$ cat src/rtl/x_operand_pairer_pkg.sv
// rtl/x_operand_pairer_pkg.sv - shared widths, latency constant and log2 helper for the operand pairer
package x_operand_pairer_pkg;

    localparam int DATA_WIDTH           = 64;
    localparam int X_CACHE_PUSH_LATENCY = 3;
    localparam int PAIR_COUNT_WIDTH     = 32;

    typedef struct packed {
        logic                  row_end;
        logic [DATA_WIDTH-1:0] val;
    } val_entry_t;

    function automatic int log2(input int value);
        int r;
        r = 0;
        while ((1 << r) < value) r = r + 1;
        return r;
    endfunction

endpackage

$ cat src/rtl/x_operand_pairer_if.sv
// rtl/x_operand_pairer_if.sv - x/value push streams, back-pressure and pair output bundle
interface x_operand_pairer_if;
    import x_operand_pairer_pkg::*;

    logic                        push_x;
    logic [DATA_WIDTH-1:0]       x_val;
    logic                        x_stall;
    logic                        push_val;
    logic [DATA_WIDTH-1:0]       val;
    logic                        val_row_end;
    logic                        val_almost_full;
    logic                        out_stall;
    logic                        push_pair;
    logic [DATA_WIDTH-1:0]       pair_a;
    logic [DATA_WIDTH-1:0]       pair_x;
    logic                        pair_row_end;
    logic [PAIR_COUNT_WIDTH-1:0] pair_count;
    logic                        overflow;

    modport slave (
        input  push_x, x_val, push_val, val, val_row_end, out_stall,
        output x_stall, val_almost_full, push_pair, pair_a, pair_x, pair_row_end,
               pair_count, overflow
    );

    modport master (
        output push_x, x_val, push_val, val, val_row_end, out_stall,
        input  x_stall, val_almost_full, push_pair, pair_a, pair_x, pair_row_end,
               pair_count, overflow
    );

endinterface

$ cat src/rtl/pairer_sync_fifo.sv
// rtl/pairer_sync_fifo.sv - show-ahead synchronous FIFO with occupancy count and drop flag
module pairer_sync_fifo
    import x_operand_pairer_pkg::*;
#(
    parameter  int WIDTH = 64,
    parameter  int DEPTH = 32,
    localparam int AW    = log2(DEPTH),
    localparam int CW    = AW + 1
) (
    input  logic             clk,
    input  logic             rst,
    input  logic             push,
    input  logic [WIDTH-1:0] din,
    input  logic             pop,
    output logic [WIDTH-1:0] dout,
    output logic [CW-1:0]    count,
    output logic             empty,
    output logic             full,
    output logic             drop
);

    logic [WIDTH-1:0] mem [DEPTH];
    logic [AW-1:0]    wr_ptr;
    logic [AW-1:0]    rd_ptr;
    logic             do_push;
    logic             do_pop;

    assign empty   = (count == '0);
    assign full    = (count == CW'(DEPTH));
    assign do_pop  = pop && !empty;
    // A full FIFO still takes a push when the head leaves in the same cycle.
    assign do_push = push && (!full || do_pop);
    assign drop    = push && full && !do_pop;
    assign dout    = mem[rd_ptr];

    always_ff @(posedge clk) begin
        if (do_push) mem[wr_ptr] <= din;
    end

    always_ff @(posedge clk) begin
        if (!rst) begin
            wr_ptr <= '0;
            rd_ptr <= '0;
            count  <= '0;
        end else begin
            if (do_push) wr_ptr <= wr_ptr + 1'b1;
            if (do_pop)  rd_ptr <= rd_ptr + 1'b1;
            if (do_push && !do_pop)      count <= count + 1'b1;
            else if (do_pop && !do_push) count <= count - 1'b1;
        end
    end

endmodule

$ cat src/rtl/x_operand_pairer.sv
// rtl/x_operand_pairer.sv - pairs buffered x values with matrix values in order for the PE multiplier
module x_operand_pairer
    import x_operand_pairer_pkg::*;
#(
    parameter int X_FIFO_DEPTH   = 32,
    parameter int VAL_FIFO_DEPTH = 32,
    parameter int STALL_MARGIN   = 4,
    parameter int VAL_AF_MARGIN  = 4
) (
    input logic             clk,
    input logic             rst,
    x_operand_pairer_if.slave bus
);

    localparam int XCW = log2(X_FIFO_DEPTH) + 1;
    localparam int VCW = log2(VAL_FIFO_DEPTH) + 1;

    // The x cache keeps pushing for its pipeline depth after it sees the stall.
    if (STALL_MARGIN < X_CACHE_PUSH_LATENCY + 1) begin : g_bad_stall_margin
        $error("STALL_MARGIN too small for the x-cache push pipeline");
    end
    if ((1 << log2(X_FIFO_DEPTH)) != X_FIFO_DEPTH || (1 << log2(VAL_FIFO_DEPTH)) != VAL_FIFO_DEPTH
        || X_FIFO_DEPTH < 2 || VAL_FIFO_DEPTH < 2) begin : g_bad_depth
        $error("FIFO depths must be powers of two and at least 2");
    end

    logic [DATA_WIDTH-1:0]       x_head;
    logic [XCW-1:0]              x_count;
    logic                        x_empty;
    logic                        x_full;
    logic                        x_drop;
    val_entry_t                  v_in;
    val_entry_t                  v_head;
    logic [VCW-1:0]              v_count;
    logic                        v_empty;
    logic                        v_full;
    logic                        v_drop;
    logic                        pop;

    logic                        push_pair_r;
    logic [DATA_WIDTH-1:0]       pair_a_r;
    logic [DATA_WIDTH-1:0]       pair_x_r;
    logic                        pair_row_end_r;
    logic [PAIR_COUNT_WIDTH-1:0] pair_count_r;
    logic                        overflow_r;

    assign v_in = '{row_end: bus.val_row_end, val: bus.val};
    assign pop  = !x_empty && !v_empty && !bus.out_stall;

    pairer_sync_fifo #(.WIDTH(DATA_WIDTH), .DEPTH(X_FIFO_DEPTH)) u_x_fifo (
        .clk   (clk),
        .rst   (rst),
        .push  (bus.push_x),
        .din   (bus.x_val),
        .pop   (pop),
        .dout  (x_head),
        .count (x_count),
        .empty (x_empty),
        .full  (x_full),
        .drop  (x_drop)
    );

    pairer_sync_fifo #(.WIDTH($bits(val_entry_t)), .DEPTH(VAL_FIFO_DEPTH)) u_val_fifo (
        .clk   (clk),
        .rst   (rst),
        .push  (bus.push_val),
        .din   (v_in),
        .pop   (pop),
        .dout  (v_head),
        .count (v_count),
        .empty (v_empty),
        .full  (v_full),
        .drop  (v_drop)
    );

    assign bus.x_stall         = (x_count >= XCW'(X_FIFO_DEPTH - STALL_MARGIN));
    assign bus.val_almost_full = (v_count >= VCW'(VAL_FIFO_DEPTH - VAL_AF_MARGIN));

    always_ff @(posedge clk) begin
        if (!rst) begin
            push_pair_r    <= 1'b0;
            pair_a_r       <= '0;
            pair_x_r       <= '0;
            pair_row_end_r <= 1'b0;
            pair_count_r   <= '0;
            overflow_r     <= 1'b0;
        end else begin
            push_pair_r <= pop;
            if (pop) begin
                pair_a_r       <= v_head.val;
                pair_x_r       <= x_head;
                pair_row_end_r <= v_head.row_end;
                pair_count_r   <= pair_count_r + 1'b1;
            end
            if (x_drop || v_drop) overflow_r <= 1'b1;
        end
    end

    assign bus.push_pair    = push_pair_r;
    assign bus.pair_a       = pair_a_r;
    assign bus.pair_x       = pair_x_r;
    assign bus.pair_row_end = pair_row_end_r;
    assign bus.pair_count   = pair_count_r;
    assign bus.overflow     = overflow_r;

endmodule

$ cat src/flat_wrapper.sv
// flat-port wrapper written by rule: the top's interface ports become plain ports
module x_operand_pairer_flat import x_operand_pairer_pkg::*;
#(
    parameter int X_FIFO_DEPTH   = 32,
    parameter int VAL_FIFO_DEPTH = 32,
    parameter int STALL_MARGIN   = 4,
    parameter int VAL_AF_MARGIN  = 4
)
  (clk, rst, bus_push_x, bus_x_val, bus_push_val, bus_val, bus_val_row_end, bus_out_stall, bus_x_stall, bus_val_almost_full, bus_push_pair, bus_pair_a, bus_pair_x, bus_pair_row_end, bus_pair_count, bus_overflow);
  x_operand_pairer_if bus_i ();
  input logic clk;
  input logic rst;
  input wire logic [$bits(bus_i.push_x)-1:0] bus_push_x;
  input wire logic [$bits(bus_i.x_val)-1:0] bus_x_val;
  input wire logic [$bits(bus_i.push_val)-1:0] bus_push_val;
  input wire logic [$bits(bus_i.val)-1:0] bus_val;
  input wire logic [$bits(bus_i.val_row_end)-1:0] bus_val_row_end;
  input wire logic [$bits(bus_i.out_stall)-1:0] bus_out_stall;
  output wire logic [$bits(bus_i.x_stall)-1:0] bus_x_stall;
  output wire logic [$bits(bus_i.val_almost_full)-1:0] bus_val_almost_full;
  output wire logic [$bits(bus_i.push_pair)-1:0] bus_push_pair;
  output wire logic [$bits(bus_i.pair_a)-1:0] bus_pair_a;
  output wire logic [$bits(bus_i.pair_x)-1:0] bus_pair_x;
  output wire logic [$bits(bus_i.pair_row_end)-1:0] bus_pair_row_end;
  output wire logic [$bits(bus_i.pair_count)-1:0] bus_pair_count;
  output wire logic [$bits(bus_i.overflow)-1:0] bus_overflow;
  assign bus_i.push_x = bus_push_x;
  assign bus_i.x_val = bus_x_val;
  assign bus_i.push_val = bus_push_val;
  assign bus_i.val = bus_val;
  assign bus_i.val_row_end = bus_val_row_end;
  assign bus_i.out_stall = bus_out_stall;
  assign bus_x_stall = bus_i.x_stall;
  assign bus_val_almost_full = bus_i.val_almost_full;
  assign bus_push_pair = bus_i.push_pair;
  assign bus_pair_a = bus_i.pair_a;
  assign bus_pair_x = bus_i.pair_x;
  assign bus_pair_row_end = bus_i.pair_row_end;
  assign bus_pair_count = bus_i.pair_count;
  assign bus_overflow = bus_i.overflow;
  x_operand_pairer #(.X_FIFO_DEPTH(X_FIFO_DEPTH), .VAL_FIFO_DEPTH(VAL_FIFO_DEPTH), .STALL_MARGIN(STALL_MARGIN), .VAL_AF_MARGIN(VAL_AF_MARGIN)) u_core (.clk(clk), .rst(rst), .bus(bus_i));
endmodule
$ cat config.mk
export PLATFORM = ihp-sg13g2
export DESIGN_NAME = x_operand_pairer_flat
export DESIGN_NICKNAME = d
export VERILOG_FILES = /design/src/rtl/x_operand_pairer_pkg.sv /design/src/rtl/x_operand_pairer_if.sv /design/src/rtl/pairer_sync_fifo.sv /design/src/rtl/x_operand_pairer.sv /design/src/flat_wrapper.sv
export SDC_FILE = /design/constraint.sdc
export NUM_CORES = 2
export LEC_CHECK = 0
export BUFFER_PORTS_ARGS = -buffer_cell sg13g2_buf_4
export CORE_MARGIN = 25
export CORE_UTILIZATION = 60
export CTS_CLUSTER_DIAMETER = 100
export CTS_CLUSTER_SIZE = 5
export DETAILED_ROUTE_END_ITERATION = 10
export PLACE_DENSITY = 0.8
export SLEW_MARGIN = 20
export SYNTH_ARGS = -nofsm -noshare
export SYNTH_HDL_FRONTEND = slang
export SYNTH_MEMORY_MAX_BITS = 65536
export SYNTH_SLANG_ARGS = --single-unit
export TNS_END_PERCENT = 1
$ cat constraint.sdc
create_clock -name clk -period 3.6 [get_ports clk]
set_input_delay 0.18 -clock clk [delete_from_list [all_inputs] [get_ports clk]]
set_output_delay 0.18 -clock clk [all_outputs]
set_load 0.03 [all_outputs]
==> After elaboration in Yosys (flattened, before gate mapping) <==
Memory sizes are Yosys's and may differ from the RTL's. A register that Yosys moved wholly into a read port is not among the register bits.
Index checks and enable logic that the tools add are counted.
{ "op_classes": {"add_sub_neg": 9, "n_lt_le_gt_ge": 2, "eq_ne": 2, "n_mux": 8, "reduce_logical": 32} }
{ "ops": {"columns": ["operator", "n"], "rows": [
  ["32-bit by 1-bit adder with 32-bit output (second input constant)", 1],
  ["6-bit 2-to-1 mux", 4],
  ["5-bit by 1-bit adder with 5-bit output (second input constant)", 4],
  ["1-bit logical AND", 14],
  ["6-bit by 1-bit adder with 6-bit output (second input constant)", 2],
  ["6-bit == test (second input constant)", 2],
  ["6-bit by 5-bit greater-or-equal comparator with 1-bit output (second input constant)", 2],
  ["6-bit zero test", 2],
  ["6-bit by 1-bit subtractor with 6-bit output (second input constant)", 2],
  ["1-bit zero test", 11],
  ["1-bit 2-to-1 mux", 4],
  ["2-bit nonzero test", 2],
  ["1-bit logical OR", 3]
]} }
{ "word_totals": {"ff_bits": 66, "mem_bits_rw": 4128, "input_bits": 134, "output_inout_bits": 165, "elab_cells": 64, "mem_count": 2} }
{ "memory_table": {"columns": ["memory", "depth", "width", "read_ports", "rd_ports_with_merged_regs", "wr", "line", "rtl"], "rows": [
  ["u_core.u_val_fifo.mem", 32, 65, 1, 1, 1, "pairer_sync_fifo.sv:22", "logic [WIDTH-1:0] mem [DEPTH];"],
  ["u_core.u_x_fifo.mem", 32, 64, 1, 1, 1, "pairer_sync_fifo.sv:22", null]
]} }

==> Longest topological paths before layout <==
{ "logic_depth": {"word_depth": 11, "depth_mapped": 13, "ltp_nobuf": 6} }

==> By module <==
Synthesis repeated with hierarchy kept, for this count alone.
{ "unflattened": {"hier_cells": 13003, "hier_area_um2": 367580.6} }
{ "modules_own_cells": {"columns": ["mod", "n_inst", "cells_each", "area_each_um2", "seq_area_each_um2"], "rows": [
  ["pairer_sync_fifo at u_core.u_val_fifo", 1, 6180, 180354.8, 102925.5],
  ["pairer_sync_fifo at u_core.u_x_fifo", 1, 6065, 174162.1, 101357.8],
  ["x_operand_pairer", 1, 758, 13063.7, 7985.2]
]} }

==> Worst setup path after synthesis <==
No wires, ideal clock.
{ "synth_path": {"path_type": "reg-to-reg", "start": "reg u_core.u_val_fifo.count[0]", "end": "mem u_core.u_x_fifo.mem[50][13] (netlist: u_core.u_x_fifo.mem[25][13])", "setup_ns": 0.122, "arrival_ns": 1.410, "t_required_ns": 3.478, "slack_ns": 2.068, "path_stages_with_launch": 14, "path_buffers": 8, "synth_period_minus_slack_ns": 1.532, "path_cell_list": "dfrbpq_1 -> buf_8 -> or3_1 -> buf_4 -> nor4_2 -> buf_8 -> o21ai_1 -> buf_8 -> buf_16 -> nand4_1 -> buf_2 -> buf_16 -> buf_16 -> mux2_1"} }
{ "synth_via": {"elab_chain_len": 9} }
{ "synth_lines": {"columns": ["item", "line", "rtl"], "rows": [
  ["start: declaration", "pairer_sync_fifo.sv:16", "output logic [CW-1:0] count,"],
  ["start signal: assignment", "pairer_sync_fifo.sv:48", "if (do_push && !do_pop) count <= count + 1'b1;"],
  ["start signal: assignment", "pairer_sync_fifo.sv:49", "else if (do_pop && !do_push) count <= count - 1'b1;"],
  ["6-bit zero test", "pairer_sync_fifo.sv:28", "assign empty = (count == '0);"],
  ["1-bit zero test", "x_operand_pairer.sv:48", "assign pop = !x_empty && !v_empty && !bus.out_stall;"],
  ["1-bit logical AND (2 in a row)", "x_operand_pairer.sv:48", null],
  ["1-bit logical AND", "pairer_sync_fifo.sv:30", "assign do_pop = pop && !empty;"],
  ["1-bit logical OR", "pairer_sync_fifo.sv:32", "assign do_push = push && (!full || do_pop);"],
  ["1-bit logical AND", "pairer_sync_fifo.sv:32", null],
  ["1-bit 2-to-1 mux", "pairer_sync_fifo.sv:37", "if (do_push) mem[wr_ptr] <= din;"],
  ["1-bit 2-to-1 mux (implied by the code)", "pairer_sync_fifo.sv:37", null],
  ["end: declaration", "pairer_sync_fifo.sv:22", null]
]} }
No other way between the ends.

==> Worst setup path in the final report <==
{ "layout_path": {"start": "reg u_core.u_val_fifo.count[0]", "end": "mem u_core.u_x_fifo.mem[24][1] (netlist: u_core.u_x_fifo.mem[12][1])"} }
Same word-level chain as after synthesis.

==> qor_table.md <==
| Step | Item | Reported |
|---|---|---|
| outcome | Run status | complete, but fails checks |
| outcome | Violated checks | max-fanout violations |
| floorplan | Tap Count | 0 |
| routing | Wire length on Metal2 | 411,000 um |
| flow run | Max-capacitance violation count | 0 |
| timing | Post-route minimum period | 2980 ps |
| setup path | Startpoint kind of the worst setup timing path | register |
| cells and area | Fraction of layout cells with a size suffix above 1 | 8.80% |
| setup path | Worst reg2reg path endpoint | u_core.u_x_fifo.mem[12][1]$_DFFE_PP_ |
| global route | Tot GR Track Use | 13.6% |
| floorplan | Rows | 207 |
| floorplan | Initial standard-cell utilization of the core | 60.4% |
| setup path | Setup CP Type | reg2reg |
| floorplan | Floorplan core area | 0.615 mm2 |
| placed design | RD Place Congestion | 0.474 |
| synthesis | Post-synthesis share of cell area spent on xor and xnor gates | 0.0548% |
| routing | Antenna Violating Nets Remaining | 0 |
| synthesis | Largest family of logic cells by synthesized area | multiplexers |
| setup path | Worst r2r src | u_core.u_val_fifo.count[0]$_SDFFE_PN0P_ |
| cells and area | Synthesis-to-finish area growth | 21.3% |
| cells and area | Number of fill cells | 22,200 |
| placed design | Dpl hpwl | 549,000 um |
| setup path | Cells on worst reg2reg path | 8 |
| cells and area | Number of nets in the layout | 19,400 |
| clocking | Post CTS Setup Buffer Count | 0 |
| placed design | Instance count after placement with tap cells included | 18,000 |
| timing | Worst Max-Slew Pin Slew | 1230 ps |
| pwr | Overall Power | 152 mW |
| timing | Total count of hold-check failures in the final report | 0 |
| routing | Starting DRC count in detailed routing | 7,597 |
| cells and area | Final standard cell utilization of the core | 73.2% |
| timing | Final period util | 82.8% |
| setup path | Crit-path max FO | 8 |
| clocking | Clock tree from TritonCTS | built |
| routing | Vias | 122,000 |
| placed design | Setup WS pre-CTS | 699 ps |
| synthesis | Cell area after synthesis | 0.371 mm2 |
| timing | Maximum clock frequency | 0.335 GHz |
| global route | Global-route wire length before repair | 1,100,000 um |
| cells and area | Design Area, Final | 0.450 mm2 |
| timing | Slew Limit Headroom | 51.1% |
| setup path | Slack of the worst reg-to-reg path | 620 ps |
| synthesis | Syn avg cell area | 28.5 um2 |
| cells and area | Final non-filler cell total | 19,400 |
| placed design | Cell Area, Placed | 0.397 mm2 |
| clocking | Buffer cell driving the clock tree root | buf_16 |
| timing | Setup TNS | 0 ps |
| routing | DRC violations left | 0 |
| setup path | Critical Path Sink Type | register |
| routing | Wire length per cell after detailed routing | 39.3 um |
| placed design | Buffers on Ports | 298 |
| synthesis | Synthesized instance count | 13,000 |
| clocking | Number of buffers created by CTS | 1,062 |
| synthesis | Yosys cell types | 37 |
| synthesis | Yosys warns | 1 |
| global route | Pin count of the biggest net entering global routing | 17 |
| timing | Unrepaired setup endpoints after global routing | no |
| clocking | Maximum clock path buffer count | 5 |
| pwr | Standby leakage power | 14,200 nW |
| pwr | Peak VDD IR | 12,200 uV |
| global route | Via count of the first global-routing pass | 129,000 |
| synthesis | Register bit count reported by yosys | 4,323 |
| hold path | Beginning of the worst hold path | bus_x_val[14] |
| timing | Setup slack of the critical path after layout | 619 ps |
| routing | Metal3 Routed Length | 318,000 um |
| synthesis | Synthesized-area fraction occupied by ao, oa, aoi and oai cells | 1.10% |
| pwr | Power Density | 337 mW/mm2 |
| synthesis | Most used flip-flop cell after synthesis | dfrbpq_1 |
| hold path | Hold path endpoint | u_core.u_x_fifo.mem[7][14]$_DFFE_PP_ |
| timing | # setup viols final | 0 |
| clocking | H-tree Lvls | 7 |
| routing | Total routed wirelength | 761,000 um |
| routing | WL Metal4 | 30,000 um |
| routing | TritonRoute pass-1 iters | 6 |
| clocking | Number of clock sinks | 4,323 |
| floorplan | Die extent in x | 836 um |
| floorplan | Die outline area | 0.700 mm2 |
| timing | Max-fanout violation count | 6 |
| cells and area | Commonest non-fill, non-tap cell in the layout | mux2_1 |
| clocking | Clock transition at the registers of the reported paths | 20 ps |
| global route | Total grt overflow | 0 |
| hold path | Type of the most critical hold path | in2reg |
| routing | Number of vias per cell after detailed routing | 6.30 |
| clocking | Worst skew pair latency | 570 ps |
| floorplan | Height of the die | 836 um |
| setup path | Data arrival time of the critical path | 3420 ps |
| floorplan | Ports placed on the boundary | 299 |
| synthesis | Post-synthesis sequential area ratio | 57.1% |
| cells and area | Leading cell types in the layout, fill and taps excluded | mux2_1 (4,384), dfrbpq_1 (4,323), tiehi (4,323), buf_1 (1,710), buf_16 (1,093) |
| synthesis | Multiplexer area fraction after synthesis | 31.9% |
| setup path | Required time of the critical path | 4040 ps |
| global route | Initial antenna violation count | 34 |
| synthesis | Simple-gate share of the synthesized area | 3.02% |
| hold path | Hold depth | 3 |
| timing | Max Transition Viols Final | 0 |
| timing | Final clock skew | 19.8 ps |
| timing | Final-layout worst hold slack | 207 ps |
## where the power goes
group	switching, mW	internal (mW)	total, mW
clock	17.7	44.0	61.7
sequential	1.54	70.2	71.8
combinational	6.80	11.4	18.2
## layer usage
| metal | share of wire [%] | track usage (%) |
|---|---|---|
| Metal3 | 42 | 20.9 |
| Metal2 | 54 | 33.7 |
| Metal5 | 0.22 | 0.0637 |
| Metal4 | 3.9 | 0.804 |
## state kept, by name (all words and copies together), names as in the netlist, 6 cells and up
register,count
u_core.u_x_fifo.mem,2048
u_core.bus.pair_a,64
u_core.bus.pair_x,64
u_core.u_x_fifo.count,6
u_core.bus.pair_count,32
u_core.u_val_fifo.mem,2080
u_core.u_val_fifo.count,6
## timing repair
item,4_1_cts,5_1_grt
hold endpoints to repair,2909,48
resized for setup,0,0
hold buffers,184,17
## how the worst max path moves through the flow
stage	start	endpoint	depth (start not counted)
3_3_place_gp	bus_out_stall	u_core.u_val_fifo.mem[18][36]$_DFFE_PP_	9
6_report	u_core.u_val_fifo.count[0]$_SDFFE_PN0P_	u_core.u_x_fifo.mem[12][1]$_DFFE_PP_	8
3_5_place_dp	u_core.u_val_fifo.count[0]$_SDFFE_PN0P_	u_core.u_x_fifo.mem[2][21]$_DFFE_PP_	9
5_1_grt	u_core.u_val_fifo.count[0]$_SDFFE_PN0P_	u_core.u_x_fifo.mem[2][63]$_DFFE_PP_	9
2_1_floorplan	u_core.u_val_fifo.count[0]$_SDFFE_PN0P_	u_core.u_x_fifo.mem[25][13]$_DFFE_PP_	13
4_1_cts	u_core.u_val_fifo.count[0]$_SDFFE_PN0P_	u_core.u_x_fifo.mem[2][21]$_DFFE_PP_	9
## synthesized netlist by cell type (151+ instances only)
cell type / number / area, um2
dfrbpq_1: 4323 / 212000
o21ai_1: 375 / 3400
buf_2: 247 / 2240
buf_8: 236 / 5570
buf_1: 682 / 4950
nand3_1: 151 / 1370
buf_4: 211 / 3060
buf_16: 205 / 9300
mux2_1: 4384 / 79500
nor2_1: 365 / 2650
mux4_1: 1020 / 38900
nor3_1: 198 / 1800
## worst max-delay path: stages (launching register included)
cell	delay, ps
dfrbpq_1	250
or3_1	170
nor4_2	100
o21ai_1	490
buf_1	260
nand4_1	780
buf_2	340
buf_1	260
mux2_1	200
## final cells by class
cell class | count | area (um2) | area share, %
antenna | 13 | 70.8 | 0.0157
clock buffer | 1093 | 49600 | 11.0
clock inverter | 2 | 10.9 | 0.00242
inverter | 50 | 272 | 0.0605
multi-input combinational | 7061 | 134000 | 29.7
sequential | 4323 | 212000 | 47.0
tie | 4323 | 31400 | 6.97
timing repair buffer | 2492 | 23200 | 5.16
## cell families after synthesis
family	Yosys count
simple gates	1203
other cells	1
flops	4323
xor+xnor	14
mux	5404
compound gates	440
buf+inv	1631
Power figures use the tool's default switching activity.
